## config.mk

```make
export PLATFORM = ihp-sg13g2
export DESIGN_NAME = ann_cascade_sequencer
export DESIGN_NICKNAME = d
export VERILOG_FILES = /design/src/rtl/ann_cascade_sequencer.sv
export SDC_FILE = /design/constraint.sdc
export NUM_CORES = 1
export LEC_CHECK = 0
export BUFFER_PORTS_ARGS = -buffer_cell sg13g2_buf_1
export CELL_PAD_IN_SITES_DETAIL_PLACEMENT = 1
export CELL_PAD_IN_SITES_GLOBAL_PLACEMENT = 1
export CORE_MARGIN = 20
export CORE_UTILIZATION = 30
export DETAILED_ROUTE_END_ITERATION = 8
export PLACE_DENSITY_LB_ADDON = 0.12
export SLEW_MARGIN = 20
export SYNTH_ARGS = -nofsm -noshare
export SYNTH_HDL_FRONTEND = slang
export SYNTH_SLANG_ARGS = --single-unit
```

## constraint.sdc

```tcl
create_clock -name iClk -period 4.58 [get_ports iClk]
set_input_delay 0.916 -clock iClk [delete_from_list [all_inputs] [get_ports iClk]]
set_output_delay 0.916 -clock iClk [all_outputs]
set_load 0.02 [all_outputs]
```

## src/rtl/ann_cascade_sequencer.sv

```systemverilog
// Cascade-classifier sequencer: walks the configured stages of a neural
// cascade. For each stage it streams the feature beats to the MAC lanes,
// drains the MAC pipeline, requests one activation per hidden neuron and
// then asks the threshold unit for a verdict. A failing verdict rejects the
// window early. A stage whose feature count is zero is skipped.
module ann_cascade_sequencer #(
  parameter int N_MAC     = 20,
  parameter int N_STAGE   = 12,
  parameter int FEAT_W    = 7,
  parameter int ADDR_W    = 10,
  parameter int FLUSH_LAT = 2,
  localparam int LW = $clog2(N_MAC + 1),
  localparam int SW = $clog2(N_STAGE)
) (
  input  logic              iClk,
  input  logic              iReset,
  input  logic              iStart,
  input  logic              iCfg_we,
  input  logic [SW-1:0]     iCfg_stage,
  input  logic [FEAT_W-1:0] iCfg_feat,
  input  logic [LW-1:0]     iCfg_hid,
  output logic              oBusy,
  output logic [FEAT_W-1:0] oFeat_addr,
  output logic [ADDR_W-1:0] oWeight_addr,
  output logic [N_MAC-1:0]  oMac_en,
  output logic              oMac_clear,
  output logic              oMac_last,
  output logic              oAct_req,
  output logic [LW-1:0]     oAct_sel,
  input  logic              iAct_valid,
  output logic              oThr_req,
  input  logic              iThr_valid,
  input  logic              iThr_pass,
  output logic [SW-1:0]     oStage,
  output logic              oDone,
  output logic              oPass
);

  // Flush counter only needs to reach FLUSH_LAT-1.
  localparam int FLW = (FLUSH_LAT > 1) ? $clog2(FLUSH_LAT) : 1;

  typedef enum logic [2:0] {
    S_IDLE,
    S_FEAT,
    S_FLUSH,
    S_HID,
    S_THR,
    S_DONE
  } state_t;

  state_t              state_q, state_d;
  logic [SW-1:0]       stage_q, stage_d;
  logic [FEAT_W-1:0]   feat_cnt_q, feat_cnt_d;
  logic [LW-1:0]       hid_cnt_q, hid_cnt_d;
  logic [FLW-1:0]      flush_cnt_q, flush_cnt_d;
  logic [ADDR_W-1:0]   waddr_q, waddr_d;
  logic                pass_q, pass_d;

  logic [FEAT_W-1:0]   cfg_feat_q [N_STAGE];
  logic [LW-1:0]       cfg_hid_q  [N_STAGE];

  logic [FEAT_W-1:0]   cur_feat;
  logic [LW-1:0]       cur_hid;
  logic                last_stage;
  logic                beat;
  logic                cfg_stage_ok;

  // Saturate a requested hidden-neuron count to the physical lane count.
  function automatic logic [LW-1:0] hid_clamp(input logic [LW-1:0] h);
    return (h > LW'(N_MAC)) ? LW'(N_MAC) : h;
  endfunction

  // Thermometer mask enabling the lowest h lanes.
  function automatic logic [N_MAC-1:0] lane_mask(input logic [LW-1:0] h);
    logic [N_MAC-1:0] m;
    for (int i = 0; i < N_MAC; i++) begin
      m[i] = (i < int'(h));
    end
    return m;
  endfunction

  assign cur_feat     = cfg_feat_q[stage_q];
  assign cur_hid      = cfg_hid_q[stage_q];
  assign last_stage   = (stage_q == SW'(N_STAGE - 1));
  assign cfg_stage_ok = ({1'b0, iCfg_stage} < (SW + 1)'(N_STAGE));

  // Stage configuration table; only writable while the sequencer is idle.
  always_ff @(posedge iClk or posedge iReset) begin
    if (iReset) begin
      for (int s = 0; s < N_STAGE; s++) begin
        cfg_feat_q[s] <= '0;
        cfg_hid_q[s]  <= '0;
      end
    end else if (iCfg_we && (state_q == S_IDLE) && cfg_stage_ok) begin
      cfg_feat_q[iCfg_stage] <= iCfg_feat;
      cfg_hid_q[iCfg_stage]  <= hid_clamp(iCfg_hid);
    end
  end

  // State register together with the stage, beat, lane and address counters.
  always_ff @(posedge iClk or posedge iReset) begin
    if (iReset) begin
      state_q     <= S_IDLE;
      stage_q     <= '0;
      feat_cnt_q  <= '0;
      hid_cnt_q   <= '0;
      flush_cnt_q <= '0;
      waddr_q     <= '0;
      pass_q      <= 1'b0;
    end else begin
      state_q     <= state_d;
      stage_q     <= stage_d;
      feat_cnt_q  <= feat_cnt_d;
      hid_cnt_q   <= hid_cnt_d;
      flush_cnt_q <= flush_cnt_d;
      waddr_q     <= waddr_d;
      pass_q      <= pass_d;
    end
  end

  // Next-state decisions and all sequencer outputs.
  always_comb begin
    state_d     = state_q;
    stage_d     = stage_q;
    feat_cnt_d  = feat_cnt_q;
    hid_cnt_d   = hid_cnt_q;
    flush_cnt_d = flush_cnt_q;
    waddr_d     = waddr_q;
    pass_d      = pass_q;

    // A FEAT cycle on a stage with no features is a skip, not a beat.
    beat = (state_q == S_FEAT) && (cur_feat != '0);

    unique case (state_q)
      S_IDLE: begin
        if (iStart) begin
          state_d    = S_FEAT;
          stage_d    = '0;
          feat_cnt_d = '0;
          waddr_d    = '0;
          pass_d     = 1'b0;
        end
      end
      S_FEAT: begin
        if (cur_feat == '0) begin
          if (last_stage) begin
            state_d = S_DONE;
            pass_d  = 1'b1;
          end else begin
            stage_d = stage_q + 1'b1;
          end
        end else begin
          waddr_d = waddr_q + 1'b1;
          if (feat_cnt_q == cur_feat - 1'b1) begin
            feat_cnt_d  = '0;
            flush_cnt_d = '0;
            state_d     = S_FLUSH;
          end else begin
            feat_cnt_d = feat_cnt_q + 1'b1;
          end
        end
      end
      S_FLUSH: begin
        if (flush_cnt_q == FLW'(FLUSH_LAT - 1)) begin
          hid_cnt_d = '0;
          state_d   = (cur_hid == '0) ? S_THR : S_HID;
        end else begin
          flush_cnt_d = flush_cnt_q + 1'b1;
        end
      end
      S_HID: begin
        if (iAct_valid) begin
          if (hid_cnt_q == cur_hid - 1'b1) begin
            state_d = S_THR;
          end else begin
            hid_cnt_d = hid_cnt_q + 1'b1;
          end
        end
      end
      S_THR: begin
        if (iThr_valid) begin
          if (!iThr_pass) begin
            state_d = S_DONE;
            pass_d  = 1'b0;
          end else if (last_stage) begin
            state_d = S_DONE;
            pass_d  = 1'b1;
          end else begin
            stage_d    = stage_q + 1'b1;
            feat_cnt_d = '0;
            state_d    = S_FEAT;
          end
        end
      end
      S_DONE: begin
        state_d = S_IDLE;
      end
      default: begin
        state_d = S_IDLE;
      end
    endcase

    oBusy        = (state_q != S_IDLE);
    oFeat_addr   = beat ? feat_cnt_q : '0;
    oWeight_addr = waddr_q;
    oMac_en      = beat ? lane_mask(cur_hid) : '0;
    oMac_clear   = beat && (feat_cnt_q == '0);
    oMac_last    = beat && (feat_cnt_q == cur_feat - 1'b1);
    oAct_req     = (state_q == S_HID);
    oAct_sel     = (state_q == S_HID) ? hid_cnt_q : '0;
    oThr_req     = (state_q == S_THR);
    oStage       = stage_q;
    oDone        = (state_q == S_DONE);
    oPass        = pass_q;
  end

endmodule

```

* Word-level counts from Yosys, hierarchy flattened *
Cells that the tools add are included.

word-level totals
  word-level logic and storage cells = 167
  input port bits = 23
  register bits = 175

operators by class
  muxes and demuxes = 58
  reduce and logical (&&, ||, !) cells = 23
  equal/unequal tests = 21
  add/subtract/negate cells = 7
  $lt $le $gt $ge = 25
  bitwise gates (word level) = 2

operators with widths
  kind                                                                          number
  84-bit bitwise mux                                                            1
  7-bit two-way mux                                                             10
  60-bit bitwise mux                                                            1
  4-bit by 5-bit less-than comparator with 1-bit output (first input constant)  8
  5-bit two-way mux                                                             8
  3-bit two-way mux                                                             11
  7-bit binary-select mux with 4-bit select                                     1
  7-bit demux with 4-bit select                                                 1
  7-bit one-hot mux with 3 select lines                                         1
  5-bit binary-select mux with 4-bit select                                     1
  5-bit demux with 4-bit select                                                 1
  3-bit by 5-bit less-than comparator with 1-bit output (first input constant)  4
  5-bit less-than comparator (first input constant)                             4
  10-bit two-way mux                                                            2
  20-bit two-way mux                                                            1
  4-bit two-way mux                                                             5
  10-bit one-hot mux with 2 select lines                                        1
  3-bit one-hot mux with 5 select lines                                         1
  7-bit zero test                                                               2
  2-bit by 1-bit inequality test with 1-bit output (second input constant)      6
  4-bit one-hot mux with 3 select lines                                         1
  10-bit by 1-bit adder with 10-bit output (second input constant)              1
  5-bit greater-or-equal comparator (second input constant)                     2
  1-bit by 5-bit less-than comparator with 1-bit output (first input constant)  2
  other kinds (35)                                                              60

* Logic depth before layout (Yosys ltp) *
Gate-level depths: netlist of run 1.

  depth after elaboration = 9
  depth in mapped cells = 14
  gate-level depth less buffers = 9

* Least setup slack after synthesis of run 1 *
Ideal clock, no wire load.

  path type = register to output
  start point = reg stage_q[0] (netlist: oStage[0])
  end point = out oMac_en[6]
  stages on the path, launching flop included = 14
  setup slack = 1.713 ns
  arrival = 1.951 ns
  path through = dfrbpq_1 buf_16 buf_16 buf_16 mux4_1 and2_2 nor4_2 nand4_1 buf_4 nand2_1 a21o_1 buf_1 inv_1 or2_1

on the way
  longest elaborated chain between the ends = 7
  elaborated cells on any way between the ends = 11
  those cells by class = order compare (1); mux (7); bitwise (1); reduce/logical (2)

RTL lines
  element                                                                                                        RTL line  RTL
  from (decl)                                                                                                    52        logic [SW-1:0] stage_q, stage_d;
  from (signal assigned)                                                                                         112       stage_q <= stage_d;
  4-bit inverter with 5-bit output (not written as such) *                                                       82, 83
  parallel branches: the longest is 5 deep, another holds 3-bit by 5-bit less-than comparator with 1-bit output  n/a
  20-bit two-way mux *                                                                                           206       oMac_en = beat ? lane_mask(cur_hid) : '0;
  to (decl)                                                                                                      25        output logic [N_MAC-1:0] oMac_en,

Every way passes the cells marked *. The select of a mux whose other input is x is not followed.

* Worst setup path in the final report of run 1 *
Same ends and word-level chain as after synthesis.

==> results of run 1 <==
[worst max-delay path: stages, from the launching register on]
cell and delay [ps]:
dfrbpq_1 420, buf_1 290, buf_1 220, mux2_1 200, nor3_1 110, nor4_1 130, nor4_2 160, nand4_1 340
nand2_1 210, buf_1 190, buf_1 190, nor3_1 80, or2_1 110, buf_1 120
[cells in the mapped netlist, drive strengths merged]
library cell,number,area share
dfrbpq,175,0.51
mux2,159,0.17
nor2,88,0.038
buf,69,0.042
a21oi,36,0.020
inv,32,0.010
nand2,30,0.013
mux4,27,0.061
o21ai,27,0.015
and2,23,0.012
nor3,22,0.012
xnor2,20,0.017
nor4,15,0.012
nand3,14,0.0075
nand4,11,0.0071
a22oi,10,0.0064
and4,10,0.0086
nor2b,9,0.0048
or2,8,0.0043
nand2b,7,0.0038
or4,7,0.0060
a21o,6,0.0045
a221oi,5,0.0043
xor2,5,0.0043
nand3b,4,0.0030
and3,3,0.0023
or3,2,0.0015
[routing by layer]
metal,vias to the layer above,GRT usage,wire length [um]
Metal1,3366,-,-
Metal2,3339,0.154,19500
Metal3,83,0.119,19100
Metal4,0,0.00263,619
Metal5,-,0,0
[where the power goes]
group          internal [mW]  total [mW]  switching [mW]
combinational          0.932        2.07            1.13
sequential              2.71        2.92           0.207
clock                   1.05        1.57           0.523
[how the worst min path moves through the flow]
| stage | from | endpoint | slack, ps |
|---|---|---|---|
| floorplan | cfg_hid_q[57]$_DFFE_PP0P_ | cfg_hid_q[57]$_DFFE_PP0P_ | 260 |
| global placement | cfg_hid_q[17]$_DFFE_PP0P_ | cfg_hid_q[17]$_DFFE_PP0P_ | 280 |
| detailed placement | cfg_hid_q[17]$_DFFE_PP0P_ | cfg_hid_q[17]$_DFFE_PP0P_ | 280 |
| CTS | cfg_hid_q[17]$_DFFE_PP0P_ | cfg_hid_q[17]$_DFFE_PP0P_ | 290 |
| global route | cfg_hid_q[17]$_DFFE_PP0P_ | cfg_hid_q[17]$_DFFE_PP0P_ | 300 |
| finish | cfg_hid_q[37]$_DFFE_PP0P_ | cfg_hid_q[37]$_DFFE_PP0P_ | 290 |
[per-stage QoR]
step	power (mW)	hold WS [ps]	cell area [sq um]	util	std cells
CTS	6.61	287	18900	0.341	976
global placement	4.98	276	17300	0.312	912
floorplan	4.51	262	16900	-	824
detailed placement	5.02	279	17300	0.312	912
finish	6.56	285	18900	0.341	976
global route	6.91	302	18900	0.341	976
[cell usage in the layout (no fill, tap or decap), types with 11 or more instances in the layout]
master and instances:
buf_8 33, inv_1 46, buf_16 16, nor2_1 86, buf_1 154, and2_1 22
nor4_1 12, nor3_1 21, mux4_1 27, nand3_1 14, nand4_1 11, mux2_1 159
dfrbpq_1 175, a21oi_1 33, nand2_1 30, xnor2_1 20, o21ai_1 27
[area by class of cell]
type,instances,area share
clock buffer,49,0.0796
clock inverter,15,0.00432
inverter,32,0.00931
multi-input combinational,548,0.393
sequential,175,0.453
timing repair buffer,157,0.0606
[cell families after synthesis]
kind of cell / after synthesis / synth area share
AO/OA/AOI/OAI: 84 / 0.0500
XOR/XNOR: 25 / 0.0215
buffers and inverters: 101 / 0.0528
flip-flops: 175 / 0.508
multiplexers: 186 / 0.232
AND/OR/NAND/NOR: 253 / 0.136
[flip-flops by register name, summed over array words and instances (netlist names)]
name,flops
cfg_hid_q,60
cfg_feat_q,84
state_q,3
oPass,1
oWeight_addr,10
flush_cnt_q,1
oStage,4
feat_cnt_q,7
hid_cnt_q,5
==> impl_metrics.csv, run 1 <==
group,metric,value,unit
final_layout,fillers,3738,
setup_path,worstReg2RegStart,"oStage[0]$_DFFE_PP0P_",
route,routed_wl,39.2,mm
power,ir_drop,2.44,mV
final_layout,drive_above_1_share,0.0645,
cts,cts_setup_buffers,0,
timing,period_minus_slack,4070,ps
cts,cts_buffer_depth,3,
setup_path,path_max_fanout,8,
route,drt_iter0_drc,279,
final_layout,multiInputGateArea,7420,sq um
floorplan,num_rows,62,
timing,max_freq,0.246,GHz
run_status,status,"complete, but fails checks",
placed_design,port-buffer-count,75,
route,dr.pass1.iters,4,
run_status,violations,"fanout limit",
setup_path,critPathLaunchType,"flip-flop",
timing,finalSetupViolCount,0,
final_layout,seq_area,8570,sq um
grt,grt_overflow_total,0,
placed_design,dp_worst_setup_slack,928,ps
cts,ctsResizeCount,0,
grt,antenna_found_initial,0,
route,via_count,6788,
timing,slew_violations,0,
grt,grt_usage,0.0680,
route,wire_per_inst,40.2,um
timing,setup_tns,0,ps
setup_path,crit_path_end,"oMac_en[6]",
floorplan,n_tap_cell,0,
logic_synthesis,synthCells,824,
route,vias_per_cell,6.95,
final_layout,area_growth,11.9,%
setup_path,cp.arrival,3150,ps
setup_path,crit_path_start,"oStage[0]$_DFFE_PP0P_",
logic_synthesis,ys_types,37,
timing,maxSlewHeadroom,0.668,
timing,worstMarginPinSlew,831,ps
grt,grt_max_degree,17,
final_layout,nets,986,
hold_path,hp-class,"flip-flop to flip-flop",
setup_path,r2r-end,"hid_cnt_q[0]$_DFFE_PP0P_",
hold_path,whs_path_depth,2,
logic_synthesis,avgSynthCellArea,20.5,sq um
setup_path,critPathCaptureType,"output port",
setup_path,path_class,"flip-flop to output port",
timing,fin_crit_sh,0.888,
timing,rsz0062_at_grt,"no",
floorplan,core_area,55500,sq um
timing,setup_slack,512,ps
timing,hold_violations,0,
cts,clk_pin_slew_worst_paths,30,ps
logic_synthesis,ys.warnings.count,1,
cts,h-tree-depth,5,
floorplan,start_util,0.305,
floorplan,io-pin-count,76,
floorplan,die_area,76900,sq um
power,p_leak,2320,nW
floorplan,die_w,277,um
grt,grt_pass1_vias,7667,
cts,cts.sinks,175,
logic_synthesis,syn_nets,847,
setup_path,reg2reg_depth,11,
timing,finClkSkew,14.8,ps
setup_path,rrSetupSlack,1290,ps
timing,drv_fanout,1,
cts,numCtsBuffers,49,
cts,holdBufCountCts,0,
placed_design,gp_congestion,0.512,
power,power.density,347,nW/um^2
setup_path,crit_required,3660,ps
grt,grt_pass1_wl,59.6,mm
job,max_cap_violations,0,
placed_design,dp_hpwl,30.1,mm
cts,cts_tree,"done",
cts,clock_latency,380,ps
logic_synthesis,ys_ff_latch,175,
logic_synthesis,yosysSeqAreaShare,0.508,
route,drc,0,
route,drtAntennaViolNets,0,
final_layout,num_antenna_cells,0,
logic_synthesis,synth_area,16900,sq um
cts,root_buffer,"buf_8",
floorplan,die_y,277,um
(Power assumes the default switching activity.)
==> run 2, diff against run 1 <==
Clock period 4.58 ns to 4.1 ns, I/O delays scaled along.
==> impl_metrics.csv, run 2 (synthesis results as in run 1) <==
group,metric,value,unit
run_status,status,"complete, but fails checks",
run_status,violations,"fanout limit",
setup_path,crit_required,3280,ps
final_layout,fillers,3748,
timing,max_freq,0.268,GHz
setup_path,critPathCaptureType,"output port",
timing,slew_violations,0,
route,vias_per_cell,6.87,
timing,finalSetupViolCount,0,
grt,grt_pass1_wl,58.0,mm
final_layout,regMostFlops,"cfg_feat_q",
floorplan,core_area,55500,sq um
cts,cts_tree,"done",
route,drt_iter0_drc,258,
setup_path,path_class,"flip-flop to output port",
timing,rsz0062_at_grt,"no",
power,p_leak,2310,nW
cts,ctsResizeCount,0,
cts,holdBufCountCts,0,
cts,cts_setup_buffers,0,
route,dr.pass1.iters,4,
cts,root_buffer,"buf_8",
timing,timing.hold.ws,291,ps
placed_design,gp_congestion,0.513,
floorplan,die_area,76900,sq um
final_layout,largest_reg_flops,84,
grt,metal3_usage,0.111,
floorplan,io-pin-count,76,
cts,numCtsBuffers,49,
route,drc,0,
floorplan,start_util,0.305,
final_layout,mostFrequentLayoutCell,"dfrbpq_1",
final_layout,drive_above_1_share,0.0650,
floorplan,n_tap_cell,0,
final_layout,num_antenna_cells,0,
route,via_count,6758,
timing,worstMarginPinSlew,881,ps
route,wire_per_inst,39.3,um
grt,grt_pass1_vias,7574,
power,power.density,386,nW/um^2
route,drtAntennaViolNets,0,
job,max_cap_violations,0,
setup_path,path_max_fanout,7,
grt,grt_busiest_layer,"Metal2",
cts,cts.sinks,175,
cts,cts_buffer_depth,3,
floorplan,num_rows,62,
placed_design,port-buffer-count,75,
setup_path,critPathLaunchType,"flip-flop",
grt,gr-usage-metal4,0,
timing,maxSlewHeadroom,0.648,
grt,grt_usage,0.0660,
grt,grt_overflow_total,0,
final_layout,nets,994,
hold_path,hp-class,"flip-flop to flip-flop",
timing,fin_crit_sh,0.909,
grt,grt_max_degree,17,
timing,hold_violations,0,
floorplan,die_w,277,um
timing,period_minus_slack,3730,ps
cts,h-tree-depth,5,
floorplan,die_y,277,um
timing,setup_tns,0,ps
cts,clk_pin_slew_worst_paths,30,ps
timing,drv_fanout,1,
route,routed_wl,38.7,mm
placed_design,dp_hpwl,30.3,mm
grt,gr-usage-metal2,0.157,
power,ir_drop,3.95,mV
cts,clock_latency,370,ps
timing,finClkSkew,8.30,ps
final_layout,final_cell_mix,"175 x dfrbpq_1, 161 x buf_1, 159 x mux2_1",
setup_path,cp.arrival,2910,ps
final_layout,area_growth,12.3,%
grt,antenna_found_initial,0,
run 2: power breakdown:
part	switching (mW)	internal [mW]	total (mW)
sequential	0.227	3.03	3.26
clock	0.578	1.17	1.75
combinational	1.27	1.05	2.32
total	2.08	5.24	7.33
run 2: path summary, 6_finish.rpt:
kind,startpoint,end,slack [ps],cells past startpoint
max,oStage[0]$_DFFE_PP0P_,oMac_en[4],370,13
min,cfg_hid_q[37]$_DFFE_PP0P_,cfg_hid_q[37]$_DFFE_PP0P_,290,2
max reg2reg,oStage[0]$_DFFE_PP0P_,hid_cnt_q[0]$_DFFE_PP0P_,1070,11
min reg2reg,cfg_hid_q[37]$_DFFE_PP0P_,cfg_hid_q[37]$_DFFE_PP0P_,290,2
max in group asynchronous,iReset,cfg_hid_q[4]$_DFFE_PP0P_,2380,6
min in group asynchronous,iReset,cfg_hid_q[37]$_DFFE_PP0P_,840,2
run 2: per-stage QoR:
step	utilization	setup WS [ps]	cell area, sq um	power (mW)	cells
3_3_place_gp	0.313	774	17400	5.57	920
5_1_grt	0.342	38.2	19000	7.68	984
4_1_cts	0.342	291	19000	7.37	984
2_1_floorplan	-	98.8	16900	5.03	824
6_report	0.342	371	19000	7.33	984
3_5_place_dp	0.313	709	17400	5.62	920
run 2: critical path, stage by stage, from the launching register on:
cell      delay, ps
dfrbpq_1        320
buf_2           230
buf_2           190
buf_1           180
mux2_1          200
nor2_1           60
nor4_1           90
nor4_2          130
nand4_1         300
nand2_1         250
buf_1           180
buf_1           180
o21ai_1         110
buf_1           130
run 2: area by class of cell:
| type | count | area (sq um) | share of cell area |
|---|---|---|---|
| Clock inverter | 15 | 81.6 | 0.00431 |
| Multi-Input combinational cell | 548 | 7420 | 0.392 |
| Sequential cell | 175 | 8570 | 0.452 |
| Inverter | 32 | 176 | 0.00928 |
| Clock buffer | 49 | 1500 | 0.0793 |
| Timing Repair Buffer | 165 | 1200 | 0.0635 |
run 2: routing by layer:
layer	vias up	routed length [um]
Metal2	3316	20300
Metal3	45	18100
Metal4	0	252
Metal5	-	0
Metal1	3397	-
